$ cat src/rtl/axil_req_arbiter.sv
// Round-robin share of one AXI-Lite master among NUM_REQ requesters, one transaction in flight; 3-cycle accept-to-rsp latency on a zero-wait slave.
// Backpressure: req_ready only in IDLE for the selected requester; waits indefinitely on every AXI ready/valid.
module axil_req_arbiter #(
  parameter int NUM_REQ = 2,
  parameter int ADDR_W  = 32,
  parameter int DATA_W  = 32
) (
  input  logic                          clk,
  input  logic                          rst_n,
  input  logic [NUM_REQ-1:0]            req_valid,
  output logic [NUM_REQ-1:0]            req_ready,
  input  logic [NUM_REQ-1:0]            req_write,
  input  logic [NUM_REQ*ADDR_W-1:0]     req_addr,
  input  logic [NUM_REQ*DATA_W-1:0]     req_wdata,
  input  logic [NUM_REQ*DATA_W/8-1:0]   req_wstrb,
  output logic [NUM_REQ-1:0]            rsp_valid,
  output logic [DATA_W-1:0]             rsp_rdata,
  output logic [1:0]                    rsp_resp,
  output logic [ADDR_W-1:0]             m_axil_awaddr,
  output logic [2:0]                    m_axil_awprot,
  output logic                          m_axil_awvalid,
  input  logic                          m_axil_awready,
  output logic [DATA_W-1:0]             m_axil_wdata,
  output logic [DATA_W/8-1:0]           m_axil_wstrb,
  output logic                          m_axil_wvalid,
  input  logic                          m_axil_wready,
  input  logic [1:0]                    m_axil_bresp,
  input  logic                          m_axil_bvalid,
  output logic                          m_axil_bready,
  output logic [ADDR_W-1:0]             m_axil_araddr,
  output logic [2:0]                    m_axil_arprot,
  output logic                          m_axil_arvalid,
  input  logic                          m_axil_arready,
  input  logic [DATA_W-1:0]             m_axil_rdata,
  input  logic [1:0]                    m_axil_rresp,
  input  logic                          m_axil_rvalid,
  output logic                          m_axil_rready
);
  localparam int IW = $clog2(NUM_REQ);
  localparam int SW = DATA_W / 8;

  localparam logic [2:0] S_IDLE    = 3'd0;
  localparam logic [2:0] S_WR_AD   = 3'd1;
  localparam logic [2:0] S_WR_RESP = 3'd2;
  localparam logic [2:0] S_RD_ADDR = 3'd3;
  localparam logic [2:0] S_RD_DATA = 3'd4;
  localparam logic [2:0] S_RESP    = 3'd5;

  logic [2:0]         r_state;
  logic [IW-1:0]      r_ptr;
  logic               r_ptr_vld;
  logic [IW-1:0]      r_gnt;
  logic [NUM_REQ-1:0] r_rsp_valid;
  logic [DATA_W-1:0]  r_rsp_rdata;
  logic [1:0]         r_rsp_resp;
  logic [ADDR_W-1:0]  r_awaddr;
  logic               r_awvalid;
  logic [DATA_W-1:0]  r_wdata;
  logic [SW-1:0]      r_wstrb;
  logic               r_wvalid;
  logic               r_bready;
  logic [ADDR_W-1:0]  r_araddr;
  logic               r_arvalid;
  logic               r_rready;

  logic [IW-1:0]      w_start;
  logic [IW-1:0]      w_idx;
  logic [IW-1:0]      w_win;
  logic               w_found;
  logic [NUM_REQ-1:0] w_req_ready;
  logic [NUM_REQ-1:0] w_gnt_oh;
  logic               w_aw_done;
  logic               w_w_done;

  // Until the first grant nobody is "last", so the scan starts at requester 0.
  assign w_start = !r_ptr_vld ? '0 :
                   (int'(r_ptr) == NUM_REQ - 1) ? '0 : r_ptr + 1'b1;

  always_comb begin
    w_found = 1'b0;
    w_win   = '0;
    w_idx   = '0;
    for (int k = 0; k < NUM_REQ; k++) begin
      w_idx = IW'((int'(w_start) + k) % NUM_REQ);
      if (!w_found && req_valid[w_idx]) begin
        w_found = 1'b1;
        w_win   = w_idx;
      end
    end
  end

  always_comb begin
    w_req_ready = '0;
    if (r_state == S_IDLE && w_found) w_req_ready[w_win] = 1'b1;
  end

  assign w_gnt_oh  = NUM_REQ'(1) << r_gnt;
  assign w_aw_done = !r_awvalid || m_axil_awready;
  assign w_w_done  = !r_wvalid  || m_axil_wready;

  always_ff @(posedge clk or negedge rst_n) begin
    if (!rst_n) begin
      r_state     <= S_IDLE;
      r_ptr       <= '0;
      r_ptr_vld   <= 1'b0;
      r_gnt       <= '0;
      r_rsp_valid <= '0;
      r_rsp_rdata <= '0;
      r_rsp_resp  <= '0;
      r_awaddr    <= '0;
      r_awvalid   <= 1'b0;
      r_wdata     <= '0;
      r_wstrb     <= '0;
      r_wvalid    <= 1'b0;
      r_bready    <= 1'b0;
      r_araddr    <= '0;
      r_arvalid   <= 1'b0;
      r_rready    <= 1'b0;
    end else begin
      case (r_state)
        S_IDLE: begin
          if (w_found) begin
            r_gnt     <= w_win;
            r_ptr     <= w_win;
            r_ptr_vld <= 1'b1;
            if (req_write[w_win]) begin
              r_awaddr  <= req_addr[w_win*ADDR_W +: ADDR_W];
              r_wdata   <= req_wdata[w_win*DATA_W +: DATA_W];
              r_wstrb   <= req_wstrb[w_win*SW +: SW];
              r_awvalid <= 1'b1;
              r_wvalid  <= 1'b1;
              r_state   <= S_WR_AD;
            end else begin
              r_araddr  <= req_addr[w_win*ADDR_W +: ADDR_W];
              r_arvalid <= 1'b1;
              r_state   <= S_RD_ADDR;
            end
          end
        end
        S_WR_AD: begin
          // AW and W retire independently; move on once both have handshaked.
          if (m_axil_awready) r_awvalid <= 1'b0;
          if (m_axil_wready)  r_wvalid  <= 1'b0;
          if (w_aw_done && w_w_done) begin
            r_bready <= 1'b1;
            r_state  <= S_WR_RESP;
          end
        end
        S_WR_RESP: begin
          if (m_axil_bvalid) begin
            r_rsp_resp  <= m_axil_bresp;
            r_rsp_rdata <= '0;
            r_bready    <= 1'b0;
            r_rsp_valid <= w_gnt_oh;
            r_state     <= S_RESP;
          end
        end
        S_RD_ADDR: begin
          if (m_axil_arready) begin
            r_arvalid <= 1'b0;
            r_rready  <= 1'b1;
            r_state   <= S_RD_DATA;
          end
        end
        S_RD_DATA: begin
          if (m_axil_rvalid) begin
            r_rsp_rdata <= m_axil_rdata;
            r_rsp_resp  <= m_axil_rresp;
            r_rready    <= 1'b0;
            r_rsp_valid <= w_gnt_oh;
            r_state     <= S_RESP;
          end
        end
        S_RESP: begin
          r_rsp_valid <= '0;
          r_state     <= S_IDLE;
        end
        default: r_state <= S_IDLE;
      endcase
    end
  end

  assign req_ready      = w_req_ready;
  assign rsp_valid      = r_rsp_valid;
  assign rsp_rdata      = r_rsp_rdata;
  assign rsp_resp       = r_rsp_resp;
  assign m_axil_awaddr  = r_awaddr;
  assign m_axil_awprot  = 3'b000;
  assign m_axil_awvalid = r_awvalid;
  assign m_axil_wdata   = r_wdata;
  assign m_axil_wstrb   = r_wstrb;
  assign m_axil_wvalid  = r_wvalid;
  assign m_axil_bready  = r_bready;
  assign m_axil_araddr  = r_araddr;
  assign m_axil_arprot  = 3'b000;
  assign m_axil_arvalid = r_arvalid;
  assign m_axil_rready  = r_rready;

endmodule

$ cat config.mk
export PLATFORM = asap7
export DESIGN_NAME = axil_req_arbiter
export DESIGN_NICKNAME = d
export VERILOG_FILES = /design/src/rtl/axil_req_arbiter.sv
export SDC_FILE = /design/constraint.sdc
export NUM_CORES = 1
export LEC_CHECK = 0
export BUFFER_PORTS_ARGS = -buffer_cell BUFx4_ASAP7_75t_R
export CORE_MARGIN = 1
export CORE_UTILIZATION = 42
export CORNER = BC
export CTS_CLUSTER_SIZE = 24
export DETAILED_ROUTE_END_ITERATION = 10
export PLACE_DENSITY = 0.7
export REMOVE_ABC_BUFFERS = 1
export SYNTH_ARGS = -nofsm -noshare
export SYNTH_HDL_FRONTEND = slang
export SYNTH_SLANG_ARGS = --single-unit
$ cat constraint.sdc
# times in ps, capacitances in fF
create_clock -name clk -period 555 [get_ports clk]
set_clock_uncertainty 15 [all_clocks]
set_input_delay 55.5 -clock clk [delete_from_list [all_inputs] [get_ports clk]]
set_output_delay 55.5 -clock clk [all_outputs]
set_load 2 [all_outputs]
Yosys cells after proc, flatten, opt, wreduce, memory -nomap -nowiden
Index checks and enable logic that the tools add are counted.
{"block": "word_totals", "ff_bits": 146, "input_bits": 183, "out_inout_bits": 149, "wordCells": 114}
{"block": "classes", "add_sub_neg": 2, "order_cmp": 4, "eq_ne": 14, "shift": 4, "muxes": 47, "bitwise": 1, "n_reduce_logical": 27}
{"cell": "64-bit by 7-bit indexed part select with 32-bit output", "count": 2}
{"cell": "32-bit two-way mux", "count": 2}
{"cell": "32-bit one-hot mux with 2 select lines", "count": 1}
{"cell": "1-bit two-way mux", "count": 24}
{"cell": "3-bit AND reduction", "count": 6}
{"cell": "2-bit != test, second input constant", "count": 8}
{"cell": "3-bit two-way mux", "count": 5}
{"cell": "3-bit one-hot mux with 5 select lines", "count": 1}
{"cell": "2-bit two-way mux", "count": 6}
{"cell": "4-bit AND reduction", "count": 3}
{"cell": "1-bit one-hot mux with 2 select lines", "count": 5}
{"cell": "2-bit nonzero test", "count": 5}
{"cell": "8-bit by 4-bit indexed part select with 4-bit output", "count": 1}
{"cell": "3-bit by 2-bit equality test with 1-bit output, second input constant", "count": 2}
{"cell": "3-bit equality test, second input constant", "count": 2}
{"cell": "1-bit by 2-bit < comparator with 1-bit output, second input constant", "count": 3}
{"cell": "2-bit one-hot mux with 3 select lines", "count": 1}
{"cell": "5-bit AND reduction", "count": 1}
{"cell": "1-bit logical AND", "count": 4}
{"cell": "2-bit one-hot mux with 2 select lines", "count": 1}
{"cell": "3-bit by 1-bit equality test with 1-bit output, second input constant", "count": 1}
{"cell": "1-bit zero test", "count": 3}
{"cell": "3-bit zero test", "count": 1}
{"cell": "3-bit nonzero test", "count": 1}
{"cell": "other kinds (8)", "count": 10}

Depth between registers and ports, before layout
Gate-level depths: netlist of the first run.
{"block": "depth", "word_depth": 14, "mapped_depth": 7, "mapped_depth_nobuf": 5}

Worst setup path after synthesis of the first run
Ideal clock, no wire load.
{"block": "synth_path", "kind": "register -> output", "from": "register r_gnt (netlist name)", "to": "output port req_ready[0]", "t_arrival_ps": 185.0, "required_ps": 484.5, "slack_ps": 299.5, "path_stages_with_launch": 7, "path_buffers": 2, "path_cell_list": "DFFASRHQNx1 -> INVx1 -> OAI21x1 -> NAND2x1 -> BUFx2 -> BUFx3 -> AND3x1"}
{"item": "end, declared", "line_no": "11", "text": "output logic [NUM_REQ-1:0] req_ready,"}

Worst setup path after layout of the first run
{"block": "layout_path", "from": "register r_state[1]", "to": "register r_araddr[17] (netlist: m_axil_araddr[17])"}
{"block": "layout_between", "elab_chain_cells": 2}
{"item": "start, declared", "line_no": "49", "text": "logic [2:0] r_state;"}
{"item": "start signal, assigned", "line_no": "103", "text": "r_state <= S_IDLE;"}
{"item": "start signal, assigned", "line_no": "132", "text": "r_state <= S_WR_AD;"}
{"item": "start signal, assigned", "line_no": "136", "text": "r_state <= S_RD_ADDR;"}
{"item": "3-bit zero test", "line_no": "120", "text": "case (r_state)"}
{"item": "3-bit AND reduction (no source line)"}
{"item": "end signal, assigned", "line_no": "134", "text": "r_araddr <= req_addr[w_win*ADDR_W +: ADDR_W];"}
{"item": "end, declared", "line_no": "62", "text": "logic [ADDR_W-1:0] r_araddr;"}
No other way between the ends.
A chain may end at the register's enable or synchronous reset.

==> out/metrics.cfg, run 1 <==
[critical_path]
path_delay_family=simple AND/OR/NAND/NOR gates
rr_worst_depth=5
crit_type=flop to flop
worstSetupStartpointType=flop
cp.arrival_ps=393
r2r_slack_ps=192
r2r_start=r_state[1]$_DFFE_PN0P_
required_ps=585
crit_start=r_state[1]$_DFFE_PN0P_
rr_endpoint=m_axil_araddr[17]$_DFFE_PN0P_
worstSetupEndpointType=flop
critPathMaxStageDelay_ps=83
endpoint=m_axil_araddr[17]$_DFFE_PN0P_
cpMaxStageDelayCell=DFFASRHQNx1
crit_buf_inv=1
path_depth=5
path_cells=AND3x1 -> NAND2x2 -> NOR2x1 -> BUFx3 -> AOI21x1
cp_max_fo=49

[clock_tree]
post-cts-setup-buffer-count=0
cts-buffers-inserted=17
path_clk_slew_ps=13
cts_tree=done
cts_max_level=4
cts_sinks=146
clk_path_buf_depth=2
insertion_delay_ps=62
root_buffer=BUFx4

[hold_path]
hp-class=input port to asynchronous set/reset pin

[routing]
routed_wl_um=3110
m4_length_um=371
first_pass_iters=4
post_drt_wl_per_cell_um=2.12
antenna_left=0
drc=0
wl_m3_um=1470
drt_first_iter_violations=199
vias=9692
wl_m2_um=1050
via_per_inst=6.59

[timing]
rsz0062_at_grt=no
timing.hold.ws_ps=1.77
fmax_ghz=2.76
tightest_slew_ps=250
final.min_clock_period_ps=363
final_hold_viol_count=0
period_share_pct=65.4
fin_setup_tns_ps=0
setup_viol=0
slew_headroom_pct=22.0
report.final.slew_viol_count=0

[global_routing]
overflow=0
grt_max_degree=92
grt_pass1_wl_um=4840
grt_usage_pct=10.9
grt_pass1_vias=9284

[synth]
ys_async_sr_fraction_pct=100
yosysSeqAreaShare_pct=48.2
netlist_instances=812
yosysWarnings=1
synth-seq-cells=146
synth_cell_types=28
avgSynthCellArea_sq_um=0.141
synth_area_sq_um=115
ys.flop_type=DFFASRHQNx1

[place]
io_buffers=325
hpwl_um=2230
gp_congestion=0.548
dp_cells=1347

[power]
p_sw_uw=857
power_density_mw_per_mm2=13800
p_leak_nw=86.6
power_frac_seq_pct=32.1
switching_share_pct=37.3
p_comb_share_pct=51.0
pwr-share-clk_pct=16.9
vdd_drop_max_uv=5020
internal_power_mw=1.44

[floorplanning]
core_area_sq_um=267
dieArea_sq_um=343
ioPinCount=332
die_h_um=18.5
initial_core_util_pct=43.0
die_x_um=18.5
num_rows=60

[run]
maxCapViolCount=0

[cells_and_area]
layout.cells.non_filler=1470
fin_nets=1520
regArea_sq_um=55.3
syn_to_final_growth_pct=45.2
multi_input_area_sq_um=47.7
drive_above_1_share_pct=43.2
fillCellCount=1434
num_antenna_cells=0

[outcome]
outcome=finished clean

cell families after synthesis:
logic type	share of synthesized area [%]
AO/OA/AOI/OAI	35.3
XOR/XNOR	0.140
buffers and inverters	10.3
flip-flops	48.2
other	0.0763
AND/OR/NAND/NOR	6.00
repair_timing:
item                                   in CTS  in global routing
endpoints found under the hold margin      80                 14
setup endpoints to repair                   0                  0
hold buffers                               80                 11
resized for setup                           0                  0
power groups by stage:
stage	clock network [mW]	registers [mW]	logic, mW
floorplan	0	0.730	0.744
CTS	0.392	0.738	1.18
global placement	0	0.744	1.16
detailed placement	0	0.747	1.16
global route	0.403	0.749	1.22
finish	0.388	0.738	1.17
area by class of cell:
| cell class | count | area share (%) |
|---|---|---|
| inverter | 149 | 3.92 |
| clock inverter | 13 | 1.33 |
| clock buffer | 19 | 2.21 |
| multi-input combinational | 444 | 28.6 |
| tie | 152 | 3.99 |
| tap | 120 | 2.10 |
| timing repair buffer | 427 | 24.6 |
| sequential | 146 | 33.2 |
worst min path at each step:
stage,slack (ps),endpoint,cells past startpoint
global placement,23,m_axil_rready$_DFFE_PN0P_,1
global route,0.01,m_axil_awaddr[2]$_DFFE_PN0P_,3
CTS,0.2,m_axil_awaddr[6]$_DFFE_PN0P_,3
detailed placement,24,m_axil_rready$_DFFE_PN0P_,1
finish,2,rsp_rdata[14]$_DFFE_PN0P_,2
floorplan,22,m_axil_rready$_DFFE_PN0P_,1
cell usage after synthesis, drive strengths merged (2+ instances only):
library cell	instances	area, sq um
AND2	5	0.437
OAI22	2	0.292
AND3	42	3.67
OAI21	39	4.55
NOR2	6	0.525
OR3	3	0.262
AO21	44	3.85
OR4	4	0.408
OA21	110	11.2
AND4	4	0.408
AOI21	133	15.5
AO22	33	4.33
OR2	3	0.262
INV	149	6.53
BUF	71	5.25
DFFASRHQN	146	55.3
NAND2	9	0.787
registers in the layout, summed over array words and instances (netlist names), 2 cells and up:
name	cells
m_axil_araddr	32
m_axil_awaddr	32
m_axil_wdata	32
rsp_rdata	32
m_axil_wstrb	4
r_state	3
rsp_resp	2
rsp_valid	2
placed cells by master, fill, tap and decap left out, types with 2 or more instances in the layout:
cell type	count
INVx4	3
AOI21x1	133
TIEHIx1	146
OAI21x1	39
DFFASRHQNx1	146
AND4x1	4
OAI22x1	2
NOR2x1	5
BUFx3	8
CKINVDCx5p33	2
AND3x1	42
BUFx10	16
BUFx2	92
OR4x1	4
INVx1	148
INVx5	6
OR3x1	3
AO22x1	33
BUFx6f	3
AO21x1	44
OR2x2	3
NAND2x1	7
CKINVDCx6p67	2
TIELOx1	6
BUFx4	326
OA21x2	110
AND2x2	5
NAND2x2	2
worst reg2reg max path, delay by kind of cell (launching register included):
kind | cells | stage delay (ps)
AO/OA/AOI/OAI | 1 | 24
buffers and inverters | 1 | 52
flip-flops | 1 | 83
AND/OR/NAND/NOR | 3 | 171
routing by layer:
metal	vias to the layer above	part of all wire (%)	track usage [%]
M7	-	0	0
M3	690	47	21.4
M4	210	12	4.68
M1	3595	-	-
M6	0	0	0
M5	0	6.8	4.68
M2	5197	34	23.1
stage by stage:
stage	utilization, %	power (mW)	setup slack, ps	instance area, sq um
2_1_floorplan	-	1.47	-184	116
3_3_place_gp	57.7	1.90	202	154
3_5_place_dp	57.7	1.91	200	154
4_1_cts	62.1	2.31	199	166
5_1_grt	62.4	2.38	178	167
6_report	62.4	2.30	192	167
Note: power is estimated with default switching activity, not from simulation.
==> inputs of run 2 (changes only) <==
Clock period 555 ps to 335 ps, I/O delays scaled along.
==> run 2 against run 1 <==
  * First-iteration DRC count is 30% lower
  * Sequential share of layout area decreased by 4.2 points
  * Critical path depth rose by 1
  * Worst setup slack got worse by 140 ps
  * Register-to-register slack lost 140 ps
  * Wire length increased by 13%
  * Final area grew 14%
  * Final cell count up 23%
  * Sequential power up 65%
  * Clock-buffer cell count unchanged
  * Hold slack improved by 0.60 ps
  * Die area unchanged
==> out/metrics.cfg, run 2 (same netlist as run 1, synthesis figures left out) <==
[outcome]
outcome=finished clean

[power]
vdd_drop_max_uv=10000  ; +100%
power_density_mw_per_mm2=21700  ; +58%
p_leak_nw=103  ; +19%

[timing]
rsz0062_at_grt=no
timing.hold.ws_ps=2.37  ; +0.601 ps
final_hold_viol_count=0  ; unchanged
final.min_clock_period_ps=287  ; -75.6 ps
fmax_ghz=3.48  ; +26%
setup_viol=0  ; unchanged
report.final.slew_viol_count=0  ; unchanged
tightest_slew_ps=190  ; -60.1 ps
slew_headroom_pct=40.7  ; +19 points
period_share_pct=85.7  ; +20 points

[global_routing]
grt_usage_pct=11.9  ; +0.95 points
grt_pass1_vias=10400  ; +12%
grt_max_degree=82  ; -11%
overflow=0  ; unchanged
grt_pass1_wl_um=5260  ; +8.6%

[routing]
drt_first_iter_violations=140  ; -30%
post_drt_wl_per_cell_um=1.95  ; -7.8%
routed_wl_um=3520  ; +13%
vias=11400  ; +17%
first_pass_iters=4  ; unchanged
antenna_left=0  ; unchanged
via_per_inst=6.29  ; -4.6%
drc=0  ; unchanged

[run]
maxCapViolCount=0  ; unchanged

[floorplanning]
dieArea_sq_um=343  ; unchanged
die_h_um=18.5  ; unchanged
ioPinCount=332  ; unchanged
initial_core_util_pct=43.0  ; unchanged
num_rows=60  ; unchanged
core_area_sq_um=267  ; unchanged
die_x_um=18.5  ; unchanged

[critical_path]
r2r_slack_ps=48  ; -144 ps
cp_max_fo=58  ; +18%
cp.arrival_ps=320  ; -72 ps
path_cells=AND3x1 -> NAND2x2 -> BUFx3 -> OA21x2 -> AOI21x1 -> BUFx2
worstSetupStartpointType=flop
critPathMaxStageDelay_ps=74  ; -9 ps
rr_worst_depth=6  ; +1
rr_endpoint=m_axil_araddr[31]$_DFFE_PN0P_
cpMaxStageDelayCell=DFFASRHQNx1
crit_type=flop to flop
worstSetupEndpointType=flop
r2r_start=r_state[0]$_DFFE_PN0P_
required_ps=368  ; -217 ps

[cells_and_area]
num_antenna_cells=0  ; unchanged
fin_util_pct=71.4  ; +9.0 points
layout_common_cells=BUFx2 (421), BUFx4 (326), INVx1 (148)
fillCellCount=1356  ; -5.4%
fin_nets=1856  ; +22%
drive_above_1_share_pct=54.5  ; +11 points
layout_commonest_cell=BUFx2
syn_to_final_growth_pct=66.0
layout.cells.non_filler=1806  ; +23%

[hold_path]
hp-class=input port to flop
hold_start=req_addr[46]
worstHoldPathCells=5
hold_path_end=m_axil_araddr[14]$_DFFE_PN0P_

[clock_tree]
cts-buffers-inserted=17  ; unchanged
insertion_delay_ps=63  ; about the same
cts_max_level=4  ; unchanged
cts_sinks=146  ; unchanged
root_buffer=BUFx4
path_clk_slew_ps=15  ; about the same
ctsResizeCount=0  ; unchanged
cts_tree=done
clk_path_buf_depth=2  ; unchanged
post-cts-setup-buffer-count=0  ; unchanged
cts_hold_buffers=281  ; +250%

[place]
io_buffers=325  ; unchanged
dp_cells=1354  ; +0.52%
hpwl_um=2250  ; +1.1%
gp_congestion=0.548  ; about the same

-- run 2: cell count changes in the layout (fill, tap and decap cells not counted) --
cell / before / now
BUFx2: 92 / 421
INVx4: 3 / 2
INVx3: 0 / 4
BUFx6f: 3 / 6
BUFx8: 0 / 1
CKINVDCx5p33: 2 / 0
BUFx12: 1 / 0
BUFx3: 8 / 12
CKINVDCx6p67: 2 / 1
-- run 2: layout make-up --
type | count | area (sq um) | share of cell area [%]
Multi-Input combinational cell | 444 | 47.7 | 25.0
Timing Repair Buffer | 763 | 65.7 | 34.5
Sequential cell | 146 | 55.3 | 29.1
Tap cell | 120 | 3.50 | 1.84
Clock buffer | 19 | 3.62 | 1.90
Clock inverter | 13 | 1.43 | 0.750
Tie cell | 152 | 6.65 | 3.49
Inverter | 149 | 6.53 | 3.43
-- run 2: worst max-delay path: cells and delay by family, from the launching register on --
kind / cells / cell delay, ps
and+or+nand+nor: 2 / 50
AOI/OAI and AO/OA: 2 / 44
buffers and inverters: 2 / 49
DFF: 1 / 74
-- run 2: worst max path at each step --
stage / cells past startpoint / start / slack, ps / end
finish: 6 / r_state[0]$_DFFE_PN0P_ / 48 / m_axil_araddr[31]$_DFFE_PN0P_
global route: 5 / r_gnt$_DFFE_PN0P_ / 41 / req_ready[1]
CTS: 5 / r_gnt$_DFFE_PN0P_ / 45 / req_ready[1]
detailed placement: 5 / r_state[1]$_DFFE_PN0P_ / 85 / rsp_rdata[14]$_DFFE_PN0P_
global placement: 5 / r_state[0]$_DFFE_PN0P_ / 88 / m_axil_araddr[4]$_DFFE_PN0P_
floorplan: 5 / r_gnt$_DFFE_PN0P_ / -404 / m_axil_awvalid$_DFFE_PN0P_
-- run 2: per-stage QoR --
step	cell area [sq um]	setup slack [ps]	setup TNS, ps	total power, mW
global placement	155	88.4	0	3.16
finish	190	47.9	0	4.14
global route	190	40.6	0	4.27
CTS	180	45.4	0	4.02
floorplan	116	-404	-34535	2.44
detailed placement	155	85.5	0	3.17
-- run 2: per-layer routing --
layer  up-vias  GRT usage, %  routed length [um]
M1        4267             -                   -
M2        6104          24.7                1130
M3         774          24.2                1820
M4         209          4.75                 386
M5           0          4.60                 189
M6           0             0                   0
M7           -             0                   0
-- run 2: power by group --
group          internal (mW)  switching, mW  total (mW)
combinational           1.26           1.04        2.30
clock                  0.325          0.298       0.623
sequential              1.04          0.175        1.22
total                   2.63           1.51        4.14
==> inputs of run 3 (changes only) <==
Settings changed: CORE_UTILIZATION 42 to 35, PLACE_DENSITY 0.7 to unset.
Clock period 335 ps to 316 ps, I/O delays scaled along.
==> run 3 against run 2 <==
  * Via count fell by 0.65%
  * Combinational power rose by 7%
  * Die area rose by 18%
==> out/metrics.cfg, run 3 (same netlist as run 1, synthesis figures left out) <==
[power]
power_density_mw_per_mm2=23200  ; +6.8%
total_power_mw=4.45  ; +7.5%
internal_power_mw=2.87  ; +9.1%
switching_share_pct=35.5  ; -0.95 points
p_leak_nw=104  ; +1.1%
p_sw_mw=1.58  ; +4.7%
pwr-share-clk_pct=16.1  ; +1.0 points
power_frac_seq_pct=28.7  ; -0.8 points
vdd_drop_max_uv=5360  ; -47%
p_comb_share_pct=55.2  ; -0.3 points

[run]
maxCapViolCount=0  ; unchanged

[timing]
period_share_pct=90.5
fmax_ghz=3.50
tightest_slew_ps=144  ; -45.7 ps
fin_ws_ps=30.1  ; -17.8 ps
fin_setup_tns_ps=0  ; unchanged
final_hold_viol_count=0  ; unchanged
setup_viol=0  ; unchanged
slew_headroom_pct=55.0  ; +14 points
report.final.slew_viol_count=0  ; unchanged
rsz0062_at_grt=no
final.min_clock_period_ps=286

[routing]
drt_first_iter_violations=236  ; +69%
drc=0  ; unchanged
antenna_left=0  ; unchanged
vias=11300  ; -0.65%
routed_wl_um=3520  ; -0.20%
via_per_inst=6.19  ; -1.6%
post_drt_wl_per_cell_um=1.93  ; -1.1%
first_pass_iters=3  ; -1

[hold_path]
hold_path_end=m_axil_wdata[27]$_DFFE_PN0P_
hold_start=req_wdata[27]
worstHoldPathCells=6  ; +1
hp-class=input port to flop

[clock_tree]
insertion_delay_ps=63  ; about the same
path_clk_slew_ps=14  ; about the same
clk_path_buf_depth=2  ; unchanged
root_buffer=BUFx4
cts-buffers-inserted=17  ; unchanged
cts_tree=done
cts_sinks=146  ; unchanged
ctsResizeCount=0  ; unchanged
cts_max_level=4  ; unchanged

[critical_path]
crit_type=flop to primary output
rr_endpoint=m_axil_araddr[29]$_DFFE_PN0P_
cp.arrival_ps=239  ; -81 ps
cpMaxStageDelayCell=DFFASRHQNx1
r2r_start=r_gnt$_DFFE_PN0P_
path_cells=INVx1 -> OAI21x1 -> BUFx6f -> AND3x1 -> BUFx4
cp_max_fo=69  ; +19%
critPathMaxStageDelay_ps=46  ; -28 ps
r2r_slack_ps=45  ; -3 ps
required_ps=269  ; -99 ps
worstSetupEndpointType=primary output
worstSetupStartpointType=flop
rr_worst_depth=8  ; +2

[place]
io_buffers=325  ; unchanged
dp_cells=1369  ; +1.1%
pre_cts_ws_ps=63.1  ; -22.4 ps
gp_congestion=0.558  ; +1.8%
hpwl_um=2330  ; +3.4%

[floorplanning]
initial_core_util_pct=35.7  ; -7.3 points
core_area_sq_um=321  ; +20%
ioPinCount=332  ; unchanged
die_h_um=20.1  ; +8.5%
dieArea_sq_um=404  ; +18%
num_rows=66  ; +10%
die_x_um=20.1  ; +8.5%

[cells_and_area]
fin_util_pct=59.6  ; -12 points
layout.cells.non_filler=1823  ; +0.94%
syn_to_final_growth_pct=67.1
multi_input_area_sq_um=47.7  ; unchanged
drive_above_1_share_pct=54.6  ; +0.13 points
regArea_sq_um=55.3  ; unchanged
layout_common_cells=BUFx2 (422), BUFx4 (326), INVx1 (148)
num_antenna_cells=0  ; unchanged
layout_commonest_cell=BUFx2
fillCellCount=1711  ; +26%
fin_nets=1861  ; +0.27%

[global_routing]
grt_max_degree=70  ; -15%
grt_pass1_wl_um=5360  ; +1.9%
grt_pass1_vias=10300  ; -0.39%
grt_usage_pct=10.4  ; -1.5 points
overflow=0  ; unchanged

[outcome]
outcome=finished clean

==> run 3: cell types whose count changed in the layout (fill, tap and decap cells not counted), sizes merged <==
cell and change:
INV -3, CKINVDC -1, BUF +9
==> run 3: worst max path at each step <==
stage,start,end,slack [ps],cells after the start
floorplan,r_gnt$_DFFE_PN0P_,m_axil_awvalid$_DFFE_PN0P_,-423,5
global placement,r_state[0]$_DFFE_PN0P_,m_axil_arvalid$_DFFE_PN0P_,64,6
detailed placement,r_state[0]$_DFFE_PN0P_,m_axil_arvalid$_DFFE_PN0P_,63,6
CTS,r_gnt$_DFFE_PN0P_,req_ready[1],22,5
global route,r_gnt$_DFFE_PN0P_,req_ready[1],14,5
finish,r_gnt$_DFFE_PN0P_,req_ready[1],30,5
==> run 3: final cells by class <==
class	instances	area share, %
inverter	149	3.41
multi-input combinational	444	24.9
timing repair buffer	768	34.6
sequential	146	28.9
tie	152	3.47
clock inverter	9	0.411
clock buffer	23	2.37
tap	132	2.01
==> run 3: repair_timing <==
item / 4_1_cts / 5_1_grt
setup buffers: 0 / 0
endpoints found under the hold margin: 210 / 63
hold buffers: 282 / 140
==> run 3: critical path, delay by kind of cell (launching register included) <==
kind	cells	cell delay [ps]
and+or+nand+nor	1	26
DFF	1	46
buffers and inverters	3	74
AOI/OAI and AO/OA	1	25
==> run 3: power groups by stage <==
stage          combinational (mW)  clock, mW  sequential, mW
2_1_floorplan                1.31          0            1.28
3_3_place_gp                 2.09          0            1.29
3_5_place_dp                 2.09          0            1.29
4_1_cts                      2.35      0.722            1.28
5_1_grt                      2.57      0.742            1.30
6_report                     2.46      0.716            1.28
==> run 3: routing by layer <==
metal / wire, um / global-route usage (%)
M2: 1220 / 21.2
M3: 1730 / 20.7
M4: 355 / 4.65
M5: 216 / 4.47
M6: 0 / 0
M7: 0 / 0
==> run 3: metrics by stage <==
stage	area [sq um]	hold slack (ps)
after global routing	192	0.437
after CTS	181	-25.3
after global placement	156	23.3
after floorplan	116	-0.303
final	192	3.62
after detailed placement	156	23.3
